This design was run with a modified .lib file in place of the original IHP SG13G2 PDK's. Gate delays, capacitances and power were changed (see the excerpt below), so these are not the results of the original IHP SG13G2. The PDK's .lef, .gds and wire RC files are unchanged.

File: config.mk
export PLATFORM = ihp-sg13g2
export DESIGN_NAME = multicycle_control
export DESIGN_NICKNAME = d
export VERILOG_FILES = /design/src/rtl/mips_ctrl_pkg.sv /design/src/rtl/multicycle_control.sv
export SDC_FILE = /design/constraint.sdc
export NUM_CORES = 1
export LEC_CHECK = 0
export BUFFER_PORTS_ARGS = -buffer_cell sg13g2_buf_2
export CAP_MARGIN = 30
export CORE_AREA = 35 35 98 101
export DETAILED_ROUTE_END_ITERATION = 8
export DIE_AREA = 0 0 133 136
export GPL_TIMING_DRIVEN = 0
export LIB_FILES = /design/modified/sg13g2_stdcell_typ_1p20V_25C.lib
export PLACE_DENSITY = 0.54
export SYNTH_ARGS = -nofsm -noshare
export SYNTH_HDL_FRONTEND = slang
export SYNTH_SLANG_ARGS = --single-unit
File: constraint.sdc
create_clock -name clk -period 0.9 [get_ports clk]
set_input_delay 0.18 -clock clk [delete_from_list [all_inputs] [get_ports clk]]
set_output_delay 0.18 -clock clk [all_outputs]
set_load 0.05 [all_outputs]
File: src/rtl/mips_ctrl_pkg.sv
// Shared encodings for the multicycle MIPS control path: FSM states,
// instruction opcodes and the ALUOp values seen by the ALU control decoder.
package mips_ctrl_pkg;

    localparam logic [3:0] S_FETCH  = 4'd0;
    localparam logic [3:0] S_DECODE = 4'd1;
    localparam logic [3:0] S_MEMADR = 4'd2;
    localparam logic [3:0] S_MEMRD  = 4'd3;
    localparam logic [3:0] S_MEMWB  = 4'd4;
    localparam logic [3:0] S_MEMWR  = 4'd5;
    localparam logic [3:0] S_EXEC   = 4'd6;
    localparam logic [3:0] S_ALUWB  = 4'd7;
    localparam logic [3:0] S_BRANCH = 4'd8;
    localparam logic [3:0] S_ADDIEX = 4'd9;
    localparam logic [3:0] S_ADDIWB = 4'd10;
    localparam logic [3:0] S_JUMP   = 4'd11;

    localparam logic [5:0] OP_RTYPE = 6'b000000;
    localparam logic [5:0] OP_LW    = 6'b100011;
    localparam logic [5:0] OP_SW    = 6'b101011;
    localparam logic [5:0] OP_BEQ   = 6'b000100;
    localparam logic [5:0] OP_ADDI  = 6'b001000;
    localparam logic [5:0] OP_J     = 6'b000010;

    localparam logic [3:0] ALU_ADD   = 4'b0000;
    localparam logic [3:0] ALU_SUB   = 4'b0001;
    localparam logic [3:0] ALU_FUNCT = 4'b0010;

endpackage

File: src/rtl/multicycle_control.sv
// Main control FSM of the multicycle MIPS datapath: Moore decode of the state
// register into mux selects and write strobes, with mem_ready stalls.
module multicycle_control
    import mips_ctrl_pkg::*;
(
    input  logic       clk,
    input  logic       rst_n,
    input  logic [5:0] opcode,
    input  logic       zero,
    input  logic       mem_ready,
    output logic [3:0] alu_op,
    output logic       alu_src_a,
    output logic [1:0] alu_src_b,
    output logic [1:0] pc_src,
    output logic       pc_en,
    output logic       iord,
    output logic       ir_write,
    output logic       mem_write,
    output logic       reg_write,
    output logic       reg_dst,
    output logic       mem_to_reg,
    output logic       illegal_op,
    output logic [3:0] state
);

    logic [3:0] state_q, state_d;
    logic       is_sw_q;
    logic       pc_en_c, ir_write_c, mem_write_c, reg_write_c, illegal_c;

    always_ff @(posedge clk or negedge rst_n) begin
        if (!rst_n) state_q <= S_FETCH;
        else        state_q <= state_d;
    end

    // Opcode is only looked at in DECODE; remember the LW/SW split for MEMADR.
    always_ff @(posedge clk or negedge rst_n) begin
        if (!rst_n)                   is_sw_q <= 1'b0;
        else if (state_q == S_DECODE) is_sw_q <= (opcode == OP_SW);
    end

    always_comb begin
        state_d     = state_q;
        alu_op      = ALU_ADD;
        alu_src_a   = 1'b0;
        alu_src_b   = 2'b00;
        pc_src      = 2'b00;
        iord        = 1'b0;
        reg_dst     = 1'b0;
        mem_to_reg  = 1'b0;
        pc_en_c     = 1'b0;
        ir_write_c  = 1'b0;
        mem_write_c = 1'b0;
        reg_write_c = 1'b0;
        illegal_c   = 1'b0;
        case (state_q)
            S_FETCH: begin
                alu_src_b  = 2'b01;
                pc_en_c    = mem_ready;
                ir_write_c = mem_ready;
                if (mem_ready) state_d = S_DECODE;
            end
            S_DECODE: begin
                alu_src_b = 2'b11;
                case (opcode)
                    OP_LW, OP_SW: state_d = S_MEMADR;
                    OP_RTYPE:     state_d = S_EXEC;
                    OP_BEQ:       state_d = S_BRANCH;
                    OP_ADDI:      state_d = S_ADDIEX;
                    OP_J:         state_d = S_JUMP;
                    default: begin
                        illegal_c = 1'b1;
                        state_d   = S_FETCH;
                    end
                endcase
            end
            S_MEMADR: begin
                alu_src_a = 1'b1;
                alu_src_b = 2'b10;
                state_d   = is_sw_q ? S_MEMWR : S_MEMRD;
            end
            S_MEMRD: begin
                iord = 1'b1;
                if (mem_ready) state_d = S_MEMWB;
            end
            S_MEMWB: begin
                mem_to_reg  = 1'b1;
                reg_write_c = 1'b1;
                state_d     = S_FETCH;
            end
            S_MEMWR: begin
                iord        = 1'b1;
                mem_write_c = 1'b1;
                if (mem_ready) state_d = S_FETCH;
            end
            S_EXEC: begin
                alu_src_a = 1'b1;
                alu_op    = ALU_FUNCT;
                state_d   = S_ALUWB;
            end
            S_ALUWB: begin
                reg_dst     = 1'b1;
                reg_write_c = 1'b1;
                state_d     = S_FETCH;
            end
            S_BRANCH: begin
                alu_src_a = 1'b1;
                alu_op    = ALU_SUB;
                pc_src    = 2'b01;
                pc_en_c   = zero;
                state_d   = S_FETCH;
            end
            S_ADDIEX: begin
                alu_src_a = 1'b1;
                alu_src_b = 2'b10;
                state_d   = S_ADDIWB;
            end
            S_ADDIWB: begin
                reg_write_c = 1'b1;
                state_d     = S_FETCH;
            end
            S_JUMP: begin
                pc_src  = 2'b10;
                pc_en_c = 1'b1;
                state_d = S_FETCH;
            end
            default: state_d = S_FETCH;
        endcase
    end

    // Strobes are masked by rst_n directly so none can rise while reset is held.
    assign pc_en      = pc_en_c     & rst_n;
    assign ir_write   = ir_write_c  & rst_n;
    assign mem_write  = mem_write_c & rst_n;
    assign reg_write  = reg_write_c & rst_n;
    assign illegal_op = illegal_c   & rst_n;
    assign state      = state_q;

endmodule

File: ihp-sg13g2_excerpts/config.mk
# Some lines of ihp-sg13g2/config.mk
# A value set with ?= is a default, which the design's own settings replace.
export DONT_USE_CELLS += \
sg13g2_lgcp_1 \
sg13g2_sighold \
sg13g2_slgcp_1 \
sg13g2_dfrbp_2
export IO_PLACER_V ?= Metal2
export IO_PLACER_H ?= Metal3
export CORE_MARGIN ?= 17.5
export PLACE_DENSITY ?= 0.65
export MIN_ROUTING_LAYER    ?= Metal2
export MAX_ROUTING_LAYER    ?= Metal5
File: ihp-sg13g2_excerpts/tech.lef
# Some lines of ihp-sg13g2/lef/sg13g2_tech.lef
LAYER Metal2
  TYPE ROUTING ;
  DIRECTION VERTICAL ;
  PITCH 0.48 ;
  WIDTH 0.20 ;
END Metal2
LAYER Metal3
  TYPE ROUTING ;
  DIRECTION HORIZONTAL ;
  PITCH 0.42 ;
  WIDTH 0.20 ;
END Metal3
LAYER Metal4
  TYPE ROUTING ;
  DIRECTION VERTICAL ;
  PITCH 0.48 ;
  WIDTH 0.20 ;
END Metal4
LAYER Metal5
  TYPE ROUTING ;
  DIRECTION HORIZONTAL ;
  PITCH 0.42 ;
  WIDTH 0.20 ;
END Metal5
# Some lines of ihp-sg13g2/lef/sg13g2_stdcell.lef
SITE CoreSite
  CLASS CORE ;
  SIZE 0.48 BY 3.78 ;
END CoreSite
File: ihp-sg13g2_excerpts/setRC.tcl
# Some lines of ihp-sg13g2/setRC.tcl
# Resistance in kohm and capacitance in pF, per um of wire. Final timing uses extracted values instead.
set_layer_rc -layer Metal2 -resistance 2.53519E-03 -capacitance 1.69121E-04
set_layer_rc -layer Metal3 -resistance 1.54329E-03 -capacitance 1.82832E-04
set_layer_rc -layer Metal4 -resistance 6.31424E-04 -capacitance 1.66454E-04
set_layer_rc -layer Metal5 -resistance 6.84051E-04 -capacitance 8.57431E-05
set_wire_rc -signal -resistance 2.07259E-03 -capacitance 1.73072E-04
set_wire_rc -clock -resistance 2.48603E-03 -capacitance 1.44812E-04
File: ihp-sg13g2_excerpts/modified/cells.lib
/* Modified .lib (not the original IHP SG13G2 values) */
/* Excerpt of the modified library that the flow read. It holds, for a selection of cell families,
   the type with the most total area after synthesis of the first run. It also covers part of the
   worst setup path after layout of the first run. Delay tables are given for some arcs of that
   path, cut to the rows and columns near its slews and loads. The other tables are samples, cut to
   their first index points. Everything else is left out. */
/* /design/modified/sg13g2_stdcell_typ_1p20V_25C.lib (modified) */
library (sg13g2_stdcell_typ_1p20V_25C) {
  delay_model : table_lookup;
  capacitive_load_unit (1,pf);
  leakage_power_unit : "1pW";
  time_unit : "1ns";
  voltage_unit : "1V";
  nom_voltage : 1.2;
  power_lut_template (POWER_7x7ds1) {
    variable_1 : input_transition_time;
    variable_2 : total_output_net_capacitance;
  }
  lu_table_template (TIMING_DELAY_7x7ds1) {
    variable_1 : input_net_transition;
    variable_2 : total_output_net_capacitance;
  }
  power_lut_template (passive_POWER_7x1ds1) {
    variable_1 : input_transition_time;
  }
  cell (sg13g2_a21oi_1) {
    area : 9.072;
    cell_leakage_power : 201.48;
    pin (Y) {
      direction : "output";
      function : "!((A1*A2)+B1)";
      timing () {
        related_pin : "A1";
        timing_sense : negative_unate;
        timing_type : combinational;
        cell_rise (TIMING_DELAY_7x7ds1) {
          index_1 ("0.0186, 0.0966");
          index_2 ("0.001, 0.0234");
          values ( \
            "0.0370591, 0.141175", \
            "0.0573918, 0.166818" \
          );
        }
      }
    }
    pin (A1) {
      direction : "input";
      capacitance : 0.00295364;
    }
    pin (A2) {
      direction : "input";
      capacitance : 0.0029885;
    }
    pin (B1) {
      direction : "input";
      capacitance : 0.00282072;
    }
  }
  cell (sg13g2_and2_1) {
    area : 9.072;
    cell_leakage_power : 227.056;
    pin (X) {
      direction : "output";
      function : "(A*B)";
    }
    pin (A) {
      direction : "input";
      capacitance : 0.00256799;
    }
    pin (B) {
      direction : "input";
      capacitance : 0.00256148;
    }
  }
  cell (sg13g2_and2_2) {
    area : 10.8864;
    pin (X) {
      direction : "output";
      function : "(A*B)";
      timing () {
        related_pin : "B";
        timing_sense : positive_unate;
        timing_type : combinational;
        cell_rise (TIMING_DELAY_7x7ds1) {
          index_1 ("0.0186, 0.0966");
          index_2 ("0.001, 0.0468");
          values ( \
            "0.0656501, 0.124806", \
            "0.0911894, 0.150881" \
          );
        }
      }
    }
    pin (A) {
      direction : "input";
      capacitance : 0.00256403;
    }
    pin (B) {
      direction : "input";
      capacitance : 0.00257875;
    }
  }
  cell (sg13g2_buf_8) {
    area : 23.5872;
    cell_leakage_power : 955.912;
    pin (X) {
      direction : "output";
      function : "A";
      timing () {
        related_pin : "A";
        timing_sense : positive_unate;
        timing_type : combinational;
        cell_rise (TIMING_DELAY_7x7ds1) {
          index_1 ("0.0186, 0.0966, 0.174");
          index_2 ("0.001, 0.1872, 0.312");
          values ( \
            "0.0608987, 0.140295, 0.18811", \
            "0.10211, 0.182788, 0.23044", \
            "0.128921, 0.211739, 0.259289" \
          );
        }
      }
      internal_power () {
        related_pin : "A";
        rise_power (POWER_7x7ds1) {
          index_1 ("0.0186, 0.0966, 0.174");
          index_2 ("0.001, 0.1872");
          values ( \
            "0.0250961, 0.0279663", \
            "0.0246017, 0.0265878", \
            "0.0249106, 0.0261721" \
          );
        }
      }
    }
    pin (A) {
      direction : "input";
      capacitance : 0.0117351;
    }
  }
  cell (sg13g2_dfrbpq_1) {
    area : 48.9888;
    cell_leakage_power : 602.409;
    pin (Q) {
      direction : "output";
      function : "IQ";
    }
    pin (CLK) {
      direction : "input";
      capacitance : 0.00354519;
      internal_power () {
        rise_power (passive_POWER_7x1ds1) {
          index_1 ("0.0186, 0.0966, 0.174");
          values ( \
            "0.0114887, 0.0110869, 0.0111144" \
          );
        }
      }
    }
    pin (D) {
      direction : "input";
      capacitance : 0.00181711;
    }
    pin (RESET_B) {
      direction : "input";
      capacitance : 0.00651092;
    }
    ff (IQ,IQN) {
      clear : "RESET_B'";
      clocked_on : "CLK";
      next_state : "D";
    }
  }
  cell (sg13g2_dfrbpq_2) {
    area : 50.8032;
    pin (Q) {
      direction : "output";
      function : "IQ";
      timing () {
        related_pin : "CLK";
        timing_sense : non_unate;
        timing_type : rising_edge;
        cell_rise (TIMING_DELAY_7x7ds1) {
          index_1 ("0.0186, 0.0966");
          index_2 ("0.001, 0.0468");
          values ( \
            "0.16078, 0.229675", \
            "0.196827, 0.265714" \
          );
        }
      }
    }
    pin (CLK) {
      direction : "input";
      capacitance : 0.0035572;
    }
    pin (D) {
      direction : "input";
      capacitance : 0.0018218;
    }
    pin (RESET_B) {
      direction : "input";
      capacitance : 0.00656732;
    }
    ff (IQ,IQN) {
      clear : "RESET_B'";
      clocked_on : "CLK";
      next_state : "D";
    }
  }
  cell (sg13g2_inv_1) {
    area : 5.4432;
    cell_leakage_power : 74.3438;
    pin (Y) {
      direction : "output";
      function : "!(A)";
      timing () {
        related_pin : "A";
        timing_sense : negative_unate;
        timing_type : combinational;
        cell_rise (TIMING_DELAY_7x7ds1) {
          index_1 ("0.0186, 0.0966");
          index_2 ("0.001, 0.0234");
          values ( \
            "0.0178913, 0.0738603", \
            "0.0346551, 0.11082" \
          );
        }
      }
    }
    pin (A) {
      direction : "input";
      capacitance : 0.00275275;
    }
  }
  cell (sg13g2_mux2_1) {
    area : 18.144;
    cell_leakage_power : 310.387;
    pin (X) {
      direction : "output";
      function : "(!S*A0)+(S*A1)";
      timing () {
        related_pin : "A0";
        timing_sense : positive_unate;
        timing_type : combinational;
        cell_rise (TIMING_DELAY_7x7ds1) {
          index_1 ("0.0186, 0.0966");
          index_2 ("0.001, 0.0234");
          values ( \
            "0.0824283, 0.156109", \
            "0.119481, 0.193509" \
          );
        }
      }
    }
    pin (A0) {
      direction : "input";
      capacitance : 0.00286397;
    }
    pin (A1) {
      direction : "input";
      capacitance : 0.00297115;
    }
    pin (S) {
      direction : "input";
      capacitance : 0.00520182;
    }
  }
  cell (sg13g2_nand2b_1) {
    area : 9.072;
    cell_leakage_power : 145.338;
    pin (Y) {
      direction : "output";
      function : "!(!A_N*B)";
    }
    pin (A_N) {
      direction : "input";
      capacitance : 0.00228702;
    }
    pin (B) {
      direction : "input";
      capacitance : 0.00308588;
    }
  }
  cell (sg13g2_nand4_1) {
    area : 10.8864;
    pin (Y) {
      direction : "output";
      function : "!(A*B*C*D)";
      timing () {
        related_pin : "A";
        timing_sense : negative_unate;
        timing_type : combinational;
        cell_fall (TIMING_DELAY_7x7ds1) {
          index_1 ("0.0186, 0.0966, 0.174");
          index_2 ("0.001, 0.0234");
          values ( \
            "0.0599993, 0.248021", \
            "0.087448, 0.282976", \
            "0.106788, 0.317882" \
          );
        }
      }
    }
    pin (A) {
      direction : "input";
      capacitance : 0.00292845;
    }
    pin (B) {
      direction : "input";
      capacitance : 0.00307055;
    }
    pin (C) {
      direction : "input";
      capacitance : 0.00308965;
    }
    pin (D) {
      direction : "input";
      capacitance : 0.00305933;
    }
  }
  cell (sg13g2_nor2_1) {
    area : 7.2576;
    cell_leakage_power : 114.434;
    pin (Y) {
      direction : "output";
      function : "!(A+B)";
      internal_power () {
        related_pin : "B";
        rise_power (POWER_7x7ds1) {
          index_1 ("0.0186, 0.0966");
          index_2 ("0.001, 0.0234, 0.039");
          values ( \
            "0.00214703, 0.00254861, 0.00255102", \
            "0.00206685, 0.00230515, 0.00233929" \
          );
        }
      }
    }
    pin (A) {
      direction : "input";
      capacitance : 0.00389207;
    }
    pin (B) {
      direction : "input";
      capacitance : 0.0037364;
    }
  }
  cell (sg13g2_nor2b_2) {
    area : 12.7008;
    pin (Y) {
      direction : "output";
      function : "!(A+!B_N)";
      timing () {
        related_pin : "A";
        timing_sense : negative_unate;
        timing_type : combinational;
        cell_rise (TIMING_DELAY_7x7ds1) {
          index_1 ("0.0186, 0.0966, 0.174, 0.3294");
          index_2 ("0.001, 0.0468");
          values ( \
            "0.0301075, 0.16358", \
            "0.0502792, 0.198198", \
            "0.0604691, 0.231106", \
            "0.0746284, 0.287791" \
          );
        }
      }
    }
    pin (A) {
      direction : "input";
      capacitance : 0.00725971;
    }
    pin (B_N) {
      direction : "input";
      capacitance : 0.003431;
    }
  }
  cell (sg13g2_o21ai_1) {
    area : 9.072;
    cell_leakage_power : 168.431;
    pin (Y) {
      direction : "output";
      function : "!((A1+A2)*B1)";
      timing () {
        related_pin : "A1";
        timing_sense : negative_unate;
        timing_type : combinational;
        cell_rise (TIMING_DELAY_7x7ds1) {
          index_1 ("0.0186, 0.0966, 0.174");
          index_2 ("0.001, 0.0234");
          values ( \
            "0.0721888, 0.241517", \
            "0.102976, 0.276515", \
            "0.122995, 0.306466" \
          );
        }
      }
    }
    pin (A1) {
      direction : "input";
      capacitance : 0.00320297;
    }
    pin (A2) {
      direction : "input";
      capacitance : 0.00317357;
    }
    pin (B1) {
      direction : "input";
      capacitance : 0.00304915;
    }
  }
  cell (sg13g2_or2_1) {
    area : 9.072;
    cell_leakage_power : 275.748;
    pin (X) {
      direction : "output";
      function : "(A+B)";
      timing () {
        related_pin : "A";
        timing_sense : positive_unate;
        timing_type : combinational;
        cell_rise (TIMING_DELAY_7x7ds1) {
          index_1 ("0.0186, 0.0966, 0.174");
          index_2 ("0.001, 0.0234");
          values ( \
            "0.052421, 0.113777", \
            "0.0869833, 0.148826", \
            "0.109272, 0.171924" \
          );
        }
      }
    }
    pin (A) {
      direction : "input";
      capacitance : 0.00241938;
    }
    pin (B) {
      direction : "input";
      capacitance : 0.00225118;
    }
  }
  cell (sg13g2_tielo) {
    area : 7.2576;
    cell_leakage_power : 68.2606;
    pin (L_LO) {
      direction : "output";
      function : "0";
    }
  }
  cell (sg13g2_xnor2_1) {
    area : 14.5152;
    cell_leakage_power : 407.063;
    pin (Y) {
      direction : "output";
      function : "!(A^B)";
      timing () {
        related_pin : "A";
        timing_sense : non_unate;
        timing_type : combinational;
        cell_rise (TIMING_DELAY_7x7ds1) {
          index_1 ("0.0186, 0.0966");
          index_2 ("0.001, 0.0234, 0.039");
          values ( \
            "0.0592917, 0.203192, 0.301218", \
            "0.0893122, 0.238255, 0.336678" \
          );
        }
      }
    }
    pin (A) {
      direction : "input";
      capacitance : 0.00528448;
    }
    pin (B) {
      direction : "input";
      capacitance : 0.00478301;
    }
  }
}
The following results are with the modified .lib, not the original.
The excerpt's cells in the synthesized netlist of the first run --
Cells by type:
- dfrbpq_1 | count 5, area of all instances 244.9 sq um
- buf_8 | count 3, area of all instances 70.8 sq um
- nor2_1 | count 9, area of all instances 65.3 sq um
- nand2b_1 | count 7, area of all instances 63.5 sq um
- o21ai_1 | count 7, area of all instances 63.5 sq um
- nand4_1 | count 4, area of all instances 43.5 sq um
- a21oi_1 | count 4, area of all instances 36.3 sq um
- mux2_1 | count 2, area of all instances 36.3 sq um
- xnor2_1 | count 2, area of all instances 29.0 sq um
- inv_1 | count 5, area of all instances 27.2 sq um
- and2_1 | count 2, area of all instances 18.1 sq um
- nor2b_2 | count 1, area of all instances 12.7 sq um
- and2_2 | count 1, area of all instances 10.9 sq um
- or2_1 | count 1, area of all instances 9.1 sq um
- tielo | count 1, area of all instances 7.3 sq um
- other types (18) | count 38, area of all instances 406.4 sq um
- total | count 92, area of all instances 1144.8 sq um

Worst setup path after layout of the first run, arc by arc --
With extracted wires. A load is pins plus wire; the timer also models wire resistance, so a delay can differ from the table's value at that load.
Start of the path: kind reg2out, launch clock arrival 0.1606 ns
Arcs:
- dfrbpq_2 | pins CLK to Q, transitions rise to rise, input wire delay 0.0000 ns, slew at the input 0.0433 ns, fanout 2, output load 0.0167 pF, arc delay 0.1958 ns
- buf_8 | pins A to X, transitions rise to rise, input wire delay 0.0001 ns, slew at the input 0.0449 ns, fanout 2, output load 0.0321 pF, arc delay 0.0879 ns
- buf_16 | pins A to X, transitions rise to rise, input wire delay 0.0006 ns, slew at the input 0.0323 ns, fanout 5, output load 0.0468 pF, arc delay 0.0779 ns
- nor2b_2 | pins B_N to Y, transitions rise to rise, input wire delay 0.0007 ns, slew at the input 0.0279 ns, fanout 2, output load 0.0105 pF, arc delay 0.1088 ns
- and2_2 | pins B to X, transitions rise to rise, input wire delay 0.0000 ns, slew at the input 0.0584 ns, fanout 2, output load 0.0112 pF, arc delay 0.0918 ns
- nand4_1 | pins A to Y, transitions rise to fall, input wire delay 0.0002 ns, slew at the input 0.0315 ns, fanout 1, output load 0.0090 pF, arc delay 0.1325 ns
- nor2b_2 | pins A to Y, transitions fall to rise, input wire delay 0.0001 ns, slew at the input 0.1459 ns, fanout 1, output load 0.0135 pF, arc delay 0.1011 ns
- buf_8 | pins A to X, transitions rise to rise, input wire delay 0.0002 ns, slew at the input 0.0872 ns, fanout 1, output load 0.0547 pF, arc delay 0.1198 ns
At the end point: data arrival time 1.0796 ns, required time 0.7200 ns, path slack -0.3596 ns

The following results are with the modified .lib, not the original.
==> results of run 1 <==
==> worst max path at each step <==
stage	from	end	slack (ps)
5_1_grt	state[0]$_DFFE_PN0P_	illegal_op	-430
3_3_place_gp	state[3]$_DFFE_PN0P_	reg_write	-220
4_1_cts	state[0]$_DFFE_PN0P_	illegal_op	-330
2_1_floorplan	state[3]$_DFFE_PN0P_	alu_src_a	-290
3_5_place_dp	state[2]$_DFFE_PN0P_	reg_write	-560
6_report	state[0]$_DFFE_PN0P_	illegal_op	-360
==> cells in the final DEF (no fill, tap or decap), drive strengths merged <==
cell    synthesis  final
or2             1      1
nand3b          1      1
dfrbpq          5      5
a21o            1      1
nand3           3      3
inv             5      5
a21oi           4      4
and3            1      1
mux2            3      3
nor4            1      1
o21ai           7      7
xnor2           2      2
nor3            6      6
nor2           10     10
and4            1      1
xor2            2      2
nand2b          8      8
and2            3      3
nand4           4      4
a22oi           1      1
nand2           7      7
nor2b           6      6
buf             7     73
tielo           1      2
a221oi          2      2
==> per-layer routing <==
layer | routed length, um | vias to the layer above | part of all wire (%) | GRT usage (%)
Metal1 | - | 446 | - | -
Metal2 | 2290 | 420 | 53 | 7.885
Metal3 | 1899 | 24 | 44 | 5.159
Metal4 | 110 | 0 | 2.6 | 0
Metal5 | 0 | - | 0 | 0
==> per-stage QoR <==
stage | setup WS (ps) | setup TNS [ps]
6_report | -359.5 | -4443
5_1_grt | -425.6 | -5549
4_1_cts | -330.0 | -4432
3_5_place_dp | -559.1 | -6167
3_3_place_gp | -219.9 | -1105
2_1_floorplan | -291.8 | -2105
==> cells by family after synthesis <==
group           share of synthesized area, %
compound gates                         13.31
simple gates                           42.95
flops                                  21.40
xor+xnor                               5.071
buf+inv                                11.73
mux                                    4.913
other cells                           0.6339
==> report_power, final <==
part           internal [mW]  switching [mW]
Clock                 0.0589          0.0647
Combinational           1.09            1.30
Sequential             0.425          0.0404
Total                   1.57            1.40
==> state kept, by name, indices dropped and copies added, names as in the netlist <==
signal   count
state        4
is_sw_q      1
==> timing repair <==
action / 4_1_cts / 5_1_grt
pin swaps: 12 / 13
setup buffers: 30 / 4
gates resized for setup: 59 / 12
endpoints found under the setup margin: 20 / 20
==> final cells by class <==
class	instances	share of cell area, %
tie	2	0.6270
sequential	5	10.89
inverter	5	1.724
multi-input combinational	74	36.13
clock buffer	4	1.567
buffer	7	6.661
timing repair buffer	62	42.40
==> critical path, cell delays in order (launching register included) <==
cell and delay, ps:
dfrbpq_2 200, buf_8 90, buf_16 80, nor2b_2 110
and2_2 90, nand4_1 130, nor2b_2 100, buf_8 120
==> impl_metrics.prom, run 1 <==
# TYPE chip_impl_metric gauge
chip_impl_metric{name="clkTransAtPathRegs",unit="ps"} 50
chip_impl_metric{name="clock.fmax",unit="GHz"} 0.7939
chip_impl_metric{name="globalplace.congestion",unit=""} 0.5018
chip_impl_metric{name="total_leakage_power",unit="nW"} 155.1
chip_impl_metric{name="worst_pin_slew",unit="ps"} 152.8
chip_impl_metric{name="power.density",unit="nW/um^2"} 1284
chip_impl_metric{name="worst_clock_skew",unit="ps"} 1.738
chip_impl_metric{name="final_layout_size_suffix_gt1_share",unit="%"} 52.20
chip_impl_metric{name="cts.htree.levels",unit=""} 1
chip_impl_metric{name="post-layout-total-power",unit="mW"} 2.972
chip_impl_info{name="cts_tree",value="done"} 1
chip_impl_metric{name="num_vias",unit=""} 890
chip_impl_metric{name="grt_pass1_vias",unit=""} 924
chip_impl_metric{name="finish.cell_count_without_fillers",unit=""} 159
chip_impl_metric{name="synth.yosys.warnings",unit=""} 1
chip_impl_info{name="worstSetupEndpointType",value="output pin"} 1
chip_impl_metric{name="fin_crit",unit="ps"} 1260
chip_impl_metric{name="grt_max_degree",unit=""} 9
chip_impl_metric{name="cp.arrival",unit="ps"} 1080
chip_impl_info{name="r2r_end",value="state[0]$_DFFE_PN0P_"} 1
chip_impl_info{name="hp-class",value="in2reg"} 1
chip_impl_metric{name="hold-worst-slack",unit="ps"} 251.8
chip_impl_metric{name="grt.overflow.total",unit=""} 0
chip_impl_metric{name="post_synthesis_sequential_area_ratio",unit="%"} 21.40
chip_impl_info{name="timing.critical_path.from_type",value="flip-flop"} 1
chip_impl_metric{name="placementRows",unit=""} 16
chip_impl_metric{name="placement.io_buffers",unit=""} 28
chip_impl_metric{name="dieArea",unit="sq um"} 18090
chip_impl_metric{name="period_share",unit="%"} 139.9
chip_impl_metric{name="first_iter_violations",unit=""} 44
chip_impl_metric{name="stdcell_area",unit="sq um"} 2315
chip_impl_metric{name="worst_ir_drop_vdd",unit="uV"} 18950
chip_impl_metric{name="cts_sinks",unit=""} 5
chip_impl_info{name="clk_root_buffer_cell",value="buf_2"} 1
chip_impl_info{name="synth_flop_cell",value="dfrbpq_1"} 1
chip_impl_info{name="top_count_cell_post_synth",value="nor2_1"} 1
chip_impl_metric{name="final-seq-area",unit="sq um"} 252.2
chip_impl_metric{name="well_tap_count",unit=""} 0
chip_impl_info{name="worst_hold_startpoint",value="opcode[3]"} 1
chip_impl_metric{name="fill_cells",unit=""} 200
chip_impl_info{name="synth.area.top_cells",value="dfrbpq_1 (21%), buf_8 (6.2%), nor2_1 (5.7%)"} 1
chip_impl_metric{name="post_drt_via_cell_ratio",unit=""} 5.597
chip_impl_metric{name="cts_hold_buf",unit=""} 0
chip_impl_metric{name="netlist_area",unit="sq um"} 1145
chip_impl_metric{name="antenna-diode-count",unit=""} 0
chip_impl_metric{name="post_synthesis_to_final_layout_area_growth",unit="%"} 102.2
chip_impl_metric{name="initial_core_utilization",unit="%"} 30.10
chip_impl_metric{name="worst_r2r_path_depth",unit=""} 7
chip_impl_info{name="violations",value="setup timing"} 1
chip_impl_metric{name="die_height",unit="um"} 136
chip_impl_metric{name="max_slew_violation_total_from_the_final_report",unit=""} 0
chip_impl_info{name="setup.worst_path.class",value="reg2out"} 1
chip_impl_metric{name="dpl.hpwl",unit="mm"} 3.018
chip_impl_info{name="synth_largest_area_cell",value="dfrbpq_1"} 1
chip_impl_metric{name="postSynthRegisterBits",unit=""} 5
chip_impl_info{name="synth.cells.most_frequent",value="nor2_1 (9), nand2_1 (7), nand2b_1 (7), o21ai_1 (7)"} 1
chip_impl_metric{name="antenna_violations_before_repair",unit=""} 0
chip_impl_info{name="worst_hold_path.endpoint",value="is_sw_q$_DFFE_PN0P_"} 1
chip_impl_metric{name="die-width",unit="um"} 133
chip_impl_metric{name="drt.antenna.violating_nets",unit=""} 0
chip_impl_metric{name="clockBufferDepth",unit=""} 2
chip_impl_metric{name="utilization",unit="%"} 60.88
chip_impl_metric{name="floorplan.core_area",unit="sq um"} 3803
chip_impl_metric{name="synth_largest_type_area_fraction",unit="%"} 21.40
chip_impl_metric{name="max_transition_margin",unit="%"} 93.91
chip_impl_metric{name="setup_violations",unit=""} 19
chip_impl_metric{name="postSynthAreaPerCell",unit="sq um"} 12.44
chip_impl_info{name="rsz0062_at_grt",value="true"} 1
chip_impl_metric{name="synth.lib_cells_used.distinct",unit=""} 33
chip_impl_metric{name="routed_wire_length_per_instance",unit="um"} 27.04
chip_impl_metric{name="dpl_cell_area",unit="sq um"} 1530
chip_impl_metric{name="maxCapViolations",unit=""} 0
chip_impl_metric{name="cp_data_required_time",unit="ps"} 720
chip_impl_metric{name="cts_made_buffers",unit=""} 3
chip_impl_metric{name="gr-usage-all-layers",unit="%"} 3.182
chip_impl_metric{name="worstHoldPathCells",unit=""} 3
chip_impl_metric{name="multi_input_comb_area",unit="sq um"} 836.4
chip_impl_metric{name="timing.final.ws_setup",unit="ps"} -359.5
chip_impl_metric{name="route.detailed.drc",unit=""} 0
chip_impl_metric{name="nets",unit=""} 170
chip_impl_metric{name="hold_viol_final",unit=""} 0
chip_impl_info{name="outcome",value="finished, violations left"} 1
chip_impl_info{name="crit-reg2reg-launch",value="state[1]$_DFFE_PN0P_"} 1
chip_impl_metric{name="fanout_violations",unit=""} 0
chip_impl_metric{name="drt-total-wl",unit="mm"} 4.299
chip_impl_metric{name="placedCellCount",unit=""} 126
chip_impl_metric{name="detailedRoute.firstPassIterationCount",unit=""} 4
chip_impl_metric{name="io_pins",unit=""} 31
chip_impl_metric{name="crit_path_max_fanout",unit=""} 5
chip_impl_metric{name="worstSkewPairLatency",unit="ps"} 160
chip_impl_metric{name="reg2reg_setup_slack",unit="ps"} -180
chip_impl_metric{name="first_pass_grt_wire_length",unit="mm"} 6.242
chip_impl_metric{name="synth_cells",unit=""} 92
No activity file was read; power rests on OpenSTA's default activity.
==> inputs of run 2 (changes only) <==
- CTS_BUF_LIST: unset -> sg13g2_buf_8
- clock period: 0.9 -> 1.59 ns (I/O delays scaled with it)
The following results are with the modified .lib, not the original.
==> impl_metrics.prom, run 2 (same netlist as run 1, synthesis figures left out) <==
# TYPE chip_impl_metric gauge
chip_impl_metric{name="cts.htree.levels",unit=""} 1
chip_impl_metric{name="max_slew_violation_total_from_the_final_report",unit=""} 0
chip_impl_metric{name="globalplace.congestion",unit=""} 0.4914
chip_impl_metric{name="die_height",unit="um"} 136
chip_impl_info{name="path_cells",value="buf_8, buf_2, nand2b_1, buf_4, nor2_1, a21o_1, buf_2"} 1
chip_impl_metric{name="clockBufferDepth",unit=""} 2
chip_impl_metric{name="antenna-diode-count",unit=""} 0
chip_impl_metric{name="placement.io_buffers",unit=""} 28
chip_impl_metric{name="dieArea",unit="sq um"} 18090
chip_impl_metric{name="path_buf_inv",unit=""} 4
chip_impl_metric{name="clkTransAtPathRegs",unit="ps"} 20
chip_impl_metric{name="grt.overflow.total",unit=""} 0
chip_impl_metric{name="final_layout_size_suffix_gt1_share",unit="%"} 40.15
chip_impl_metric{name="grt_max_degree",unit=""} 9
chip_impl_metric{name="power.density",unit="nW/um^2"} 799.7
chip_impl_metric{name="io_pins",unit=""} 31
chip_impl_metric{name="cp.arrival",unit="ps"} 1200
chip_impl_metric{name="crit_path_max_fanout",unit=""} 8
chip_impl_metric{name="period_share",unit="%"} 95.69
chip_impl_metric{name="fin_crit",unit="ps"} 1522
chip_impl_metric{name="placementRows",unit=""} 16
chip_impl_info{name="rsz0062_at_grt",value="true"} 1
chip_impl_metric{name="cts_hold_buf",unit=""} 0
chip_impl_metric{name="initial_core_utilization",unit="%"} 30.10
chip_impl_metric{name="fanout_violations",unit=""} 0
chip_impl_metric{name="post_drt_via_cell_ratio",unit=""} 5.364
chip_impl_info{name="timing.critical_path.from_type",value="flip-flop"} 1
chip_impl_info{name="outcome",value="completed"} 1
chip_impl_metric{name="drt-total-wl",unit="mm"} 3.530
chip_impl_metric{name="clock.fmax",unit="GHz"} 0.6572
chip_impl_metric{name="well_tap_count",unit=""} 0
chip_impl_metric{name="worst_ir_drop_vdd",unit="uV"} 2875
chip_impl_info{name="clk_root_buffer_cell",value="buf_8"} 1
chip_impl_info{name="worstSetupStartpoint",value="state[3]$_DFFE_PN0P_"} 1
chip_impl_metric{name="cts_sinks",unit=""} 5
chip_impl_metric{name="cp_data_required_time",unit="ps"} 1270
chip_impl_info{name="timing.critical_path.to",value="pc_en"} 1
chip_impl_metric{name="num_vias",unit=""} 708
chip_impl_metric{name="max_transition_margin",unit="%"} 93.88
chip_impl_info{name="hp-class",value="reg2reg"} 1
chip_impl_metric{name="total_leakage_power",unit="nW"} 176.6
chip_impl_info{name="r2r_end",value="state[0]$_DFFE_PN0P_"} 1
chip_impl_metric{name="worstSkewPairLatency",unit="ps"} 140
chip_impl_info{name="worstSetupEndpointType",value="output pin"} 1
chip_impl_metric{name="dpl.hpwl",unit="mm"} 3.025
chip_impl_metric{name="cts_made_buffers",unit=""} 3
chip_impl_metric{name="first_iter_violations",unit=""} 25
chip_impl_metric{name="grt_pass1_vias",unit=""} 753
chip_impl_info{name="worst_path_dominant_cell_family",value="buffers and inverters"} 1
chip_impl_metric{name="setup_violations",unit=""} 0
chip_impl_info{name="crit_path_frequent_cell",value="buf_2"} 1
chip_impl_info{name="crit-reg2reg-launch",value="state[1]$_DFFE_PN0P_"} 1
chip_impl_metric{name="worst_pin_slew",unit="ps"} 153.6
chip_impl_metric{name="power_frac_clock",unit="%"} 11.9
chip_impl_metric{name="switching_power_share_of_the_total",unit="%"} 48.84
chip_impl_metric{name="gr-usage-all-layers",unit="%"} 2.623
chip_impl_metric{name="hold_viol_final",unit=""} 0
chip_impl_metric{name="fill_cells",unit=""} 262
chip_impl_metric{name="reg2reg_setup_slack",unit="ps"} 540
chip_impl_metric{name="largest_register_ffs",unit=""} 4
chip_impl_metric{name="comb_power_share",unit="%"} 67.0
chip_impl_metric{name="nets",unit=""} 143
chip_impl_metric{name="die-width",unit="um"} 133
chip_impl_metric{name="worst_path_largest_cell_delay",unit="ps"} 240
chip_impl_metric{name="net-switching-power",unit="uW"} 620.1
chip_impl_metric{name="maxCapViolations",unit=""} 0
chip_impl_info{name="setup.worst_path.class",value="reg2out"} 1
chip_impl_info{name="crit_path_slowest_cell",value="dfrbpq_1"} 1
chip_impl_metric{name="internal-power",unit="uW"} 649.3
chip_impl_metric{name="stdcell_area",unit="sq um"} 1588
chip_impl_metric{name="post_synthesis_to_final_layout_area_growth",unit="%"} 38.67
chip_impl_metric{name="critical_path_cell_count",unit=""} 7
chip_impl_metric{name="detailedRoute.firstPassIterationCount",unit=""} 4
chip_impl_info{name="layout_common_cells",value="buf_2 (29), nand2_1 (7), nor2_1 (7), nand2b_1 (7), o21ai_1 (7)"} 1
chip_impl_metric{name="dpl_cell_area",unit="sq um"} 1450
chip_impl_metric{name="worst_clock_skew",unit="ps"} 2.162
chip_impl_metric{name="floorplan.core_area",unit="sq um"} 3803
chip_impl_metric{name="worst_r2r_path_depth",unit=""} 6
chip_impl_metric{name="route.detailed.drc",unit=""} 0
chip_impl_metric{name="seq_power_share",unit="%"} 21.1
chip_impl_metric{name="routed_wire_length_per_instance",unit="um"} 26.74
chip_impl_metric{name="drt.antenna.violating_nets",unit=""} 0
chip_impl_info{name="cts_tree",value="done"} 1
chip_impl_metric{name="first_pass_grt_wire_length",unit="mm"} 5.097
chip_impl_metric{name="antenna_violations_before_repair",unit=""} 0
chip_impl_info{name="layout_commonest_cell",value="buf_2"} 1
chip_impl_metric{name="hold-worst-slack",unit="ps"} 305.3
-- run 2: final cells by class --
class / instances / area (sq um) / area share (%)
Clock inverter: 1 / 5.443 / 0.3429
Tie cell: 2 / 14.52 / 0.9143
Multi-Input combinational cell: 74 / 772.9 / 48.69
Clock buffer: 3 / 70.76 / 4.457
Sequential cell: 5 / 246.8 / 15.54
Inverter: 5 / 27.22 / 1.714
Timing Repair Buffer: 35 / 342.9 / 21.60
Buffer: 7 / 107.1 / 6.743
-- run 2: stage by stage --
step                      TNS [ps]  setup slack (ps)  utilization [%]  std cells  power, mW
after floorplan             -13.72            -13.72                -         93     0.9019
after global placement           0             260.4            37.17        121      1.080
after detailed placement         0             47.36            38.12        126      1.097
after CTS                        0             5.324            40.89        132      1.261
after global routing        -7.990            -7.990            41.75        132      1.351
final                            0             68.47            41.75        132      1.270
-- run 2: worst min path at each step --
stage | from | to | slack (ps) | cells after the start
detailed placement | is_sw_q$_DFFE_PN0P_ | is_sw_q$_DFFE_PN0P_ | 300 | 2
finish | is_sw_q$_DFFE_PN0P_ | is_sw_q$_DFFE_PN0P_ | 310 | 2
global placement | is_sw_q$_DFFE_PN0P_ | is_sw_q$_DFFE_PN0P_ | 300 | 2
global route | is_sw_q$_DFFE_PN0P_ | is_sw_q$_DFFE_PN0P_ | 340 | 2
floorplan | is_sw_q$_DFFE_PN0P_ | is_sw_q$_DFFE_PN0P_ | 280 | 2
CTS | is_sw_q$_DFFE_PN0P_ | is_sw_q$_DFFE_PN0P_ | 310 | 2
-- run 2: repair_timing --
| item | 4_1_cts | 5_1_grt |
|---|---|---|
| resized for setup | 4 | 8 |
| setup endpoints to repair | 8 | 5 |
| setup buffers | 2 | 0 |
-- run 2: power by group through the flow --
stage / logic (mW) / registers [mW] / clock network [mW]
floorplan: 0.575 / 0.327 / 0
global placement: 0.803 / 0.278 / 0
detailed placement: 0.832 / 0.265 / 0
CTS: 0.842 / 0.265 / 0.153
global route: 0.916 / 0.272 / 0.162
finish: 0.851 / 0.268 / 0.151
-- run 2: layer usage --
| metal | GRT usage, % | wire [um] |
|---|---|---|
| Metal2 | 6.187 | 1946 |
| Metal4 | 0 | 23 |
| Metal5 | 0 | 0 |
| Metal3 | 4.495 | 1560 |
-- run 2: tightest hold or removal path: stages (launching register included) --
cell,delay [ps]
dfrbpq_1,180
nand2b_1,50
o21ai_1,40
==> inputs of run 3 (changes only) <==
- BUFFER_PORTS_ARGS: -buffer_cell sg13g2_buf_2 -> unset
- DONT_BUFFER_PORTS: unset -> 1
- PLACE_DENSITY: 0.54 -> 0.44
The following results are with the modified .lib, not the original.
==> impl_metrics.prom, run 3 (same netlist as run 1, synthesis figures left out) <==
# TYPE chip_impl_metric gauge
chip_impl_metric{name="gr-usage-all-layers",unit="%"} 2.646
chip_impl_info{name="setup.worst_path.class",value="reg2out"} 1
chip_impl_info{name="cts_tree",value="done"} 1
chip_impl_metric{name="grt_max_degree",unit=""} 9
chip_impl_metric{name="path_buf_inv",unit=""} 2
chip_impl_metric{name="cts_sinks",unit=""} 5
chip_impl_info{name="timing.critical_path.from_type",value="flip-flop"} 1
chip_impl_metric{name="fanout_violations",unit=""} 0
chip_impl_metric{name="cts_made_buffers",unit=""} 3
chip_impl_metric{name="crit_path_max_fanout",unit=""} 8
chip_impl_metric{name="drt.antenna.violating_nets",unit=""} 0
chip_impl_metric{name="totalNegativeSetupSlack",unit="ps"} 0
chip_impl_info{name="path_cells",value="buf_8, buf_8, nor2_2, nor2b_2, a21oi_2, nor2_2"} 1
chip_impl_metric{name="routed_wire_length_per_instance",unit="um"} 32.60
chip_impl_metric{name="largest_register_ffs",unit=""} 4
chip_impl_metric{name="dpl.hpwl",unit="mm"} 2.885
chip_impl_info{name="worst_path_dominant_cell_family",value="simple AND/OR/NAND/NOR gates"} 1
chip_impl_metric{name="nets",unit=""} 124
chip_impl_metric{name="clock.fmax",unit="GHz"} 0.6419
chip_impl_metric{name="setup_violations",unit=""} 0
chip_impl_metric{name="cts_hold_buf",unit=""} 0
chip_impl_metric{name="placementRows",unit=""} 16
chip_impl_metric{name="route.detailed.drc",unit=""} 0
chip_impl_metric{name="first_pass_grt_wire_length",unit="mm"} 5.076
chip_impl_metric{name="worstSkewPairLatency",unit="ps"} 140
chip_impl_info{name="layout_commonest_cell",value="buf_1"} 1
chip_impl_metric{name="die-width",unit="um"} 133
chip_impl_metric{name="grt.overflow.total",unit=""} 0
chip_impl_metric{name="post_synthesis_to_final_layout_area_growth",unit="%"} 36.13
chip_impl_metric{name="worst_pin_slew",unit="ps"} 642.4
chip_impl_metric{name="cp.arrival",unit="ps"} 1240
chip_impl_metric{name="clkTransAtPathRegs",unit="ps"} 30
chip_impl_info{name="clk_root_buffer_cell",value="buf_8"} 1
chip_impl_metric{name="cp_data_required_time",unit="ps"} 1270
chip_impl_info{name="outcome",value="completed"} 1
chip_impl_metric{name="power.density",unit="nW/um^2"} 864.2
chip_impl_info{name="rsz0062_at_grt",value="true"} 1
chip_impl_metric{name="placement.io_buffers",unit=""} 0
chip_impl_info{name="crit_path_slowest_cell",value="nor2b_2"} 1
chip_impl_metric{name="period_share",unit="%"} 97.98
chip_impl_metric{name="worst_ir_drop_vdd",unit="uV"} 3927
chip_impl_metric{name="hold-worst-slack",unit="ps"} 270.7
chip_impl_metric{name="fin_crit",unit="ps"} 1558
chip_impl_metric{name="hold_viol_final",unit=""} 0
chip_impl_info{name="worstSetupEndpointType",value="output pin"} 1
chip_impl_metric{name="num_vias",unit=""} 696
chip_impl_metric{name="dieArea",unit="sq um"} 18090
chip_impl_metric{name="floorplan.core_area",unit="sq um"} 3803
chip_impl_info{name="layout_common_cells",value="buf_1 (13), buf_8 (10), o21ai_1 (7)"} 1
chip_impl_metric{name="max_transition_margin",unit="%"} 74.38
chip_impl_metric{name="detailedRoute.firstPassIterationCount",unit=""} 4
chip_impl_metric{name="placedCellCount",unit=""} 97
chip_impl_metric{name="drt-total-wl",unit="mm"} 3.684
chip_impl_metric{name="max_slew_violation_total_from_the_final_report",unit=""} 0
chip_impl_metric{name="total_leakage_power",unit="nW"} 180.5
chip_impl_metric{name="well_tap_count",unit=""} 0
chip_impl_metric{name="initial_core_utilization",unit="%"} 30.10
chip_impl_metric{name="worst_clock_skew",unit="ps"} 3.341
chip_impl_metric{name="first_iter_violations",unit=""} 29
chip_impl_metric{name="worst_path_largest_cell_delay",unit="ps"} 280
chip_impl_metric{name="post_drt_via_cell_ratio",unit=""} 6.159
chip_impl_metric{name="antenna-diode-count",unit=""} 0
chip_impl_metric{name="cts.htree.levels",unit=""} 1
chip_impl_metric{name="final_layout_size_suffix_gt1_share",unit="%"} 35.40
chip_impl_metric{name="grt_pass1_vias",unit=""} 700
chip_impl_metric{name="post-layout-total-power",unit="mW"} 1.347
chip_impl_metric{name="antenna_violations_before_repair",unit=""} 0
chip_impl_metric{name="finish.cell_count_without_fillers",unit=""} 113
chip_impl_metric{name="die_height",unit="um"} 136
chip_impl_metric{name="maxCapViolations",unit=""} 0
chip_impl_metric{name="globalplace.congestion",unit=""} 0.5266
chip_impl_metric{name="io_pins",unit=""} 31
chip_impl_metric{name="clockBufferDepth",unit=""} 2
chip_impl_info{name="hp-class",value="in2async"} 1
[run 3: final timing paths]
| path | from | to | slack, ps | depth (start not counted) |
|---|---|---|---|---|
| hold / removal | rst_n | state[2]$_DFFE_PN0P_ | 270 | 0 |
| setup / recovery | state[1]$_DFFE_PN0P_ | reg_write | 30 | 6 |
| hold reg to reg | is_sw_q$_DFFE_PN0P_ | is_sw_q$_DFFE_PN0P_ | 310 | 2 |
| max in group asynchronous | rst_n | state[1]$_DFFE_PN0P_ | 1300 | 0 |
| setup reg to reg | state[3]$_DFFE_PN0P_ | state[0]$_DFFE_PN0P_ | 160 | 7 |
| min in group clk | opcode[3] | is_sw_q$_DFFE_PN0P_ | 300 | 2 |
[run 3: cell type report]
type,instances,area [sq um]
timing repair buffer,16,226.8
clock inverter,1,5.443
inverter,5,27.22
fill,263,2244
buffer,7,132.5
clock buffer,3,70.76
multi-input combinational,74,829.2
tie,2,14.52
sequential,5,252.2
[run 3: what timing repair did]
item                       4_1_cts  5_1_grt
setup buffers                   11        1
resized for setup               28        9
setup endpoints to repair       15        7
pin swaps                        4        3
[run 3: stage by stage]
step           instance area, sq um  setup slack, ps  utilization (%)
4_1_cts                        1481           -25.24            38.93
3_3_place_gp                   1159           -191.7            30.49
2_1_floorplan                  1159           -13.72                -
3_5_place_dp                   1188           -389.4            31.25
5_1_grt                        1559           -26.67            40.98
6_report                       1559            32.09            40.98
[run 3: power by group]
part	internal, mW	switching [mW]
Clock	0.0957	0.0587
Combinational	0.343	0.505
Sequential	0.243	0.102
[run 3: routing by layer]
| metal | share of wire, % | routed length, um | vias up | GRT usage [%] |
|---|---|---|---|---|
| Metal3 | 51 | 1874 | 20 | 4.827 |
| Metal5 | 0 | 0 | - | 0 |
| Metal4 | 2.4 | 90 | 0 | 0 |
| Metal2 | 47 | 1719 | 318 | 5.857 |
| Metal1 | - | - | 358 | - |
[run 3: worst reg2reg max path: cells and delay by family, from the launching register on]
kind	cells	stage delay (ps)
flops	1	250
simple gates	3	620
mux	1	110
buf+inv	3	330
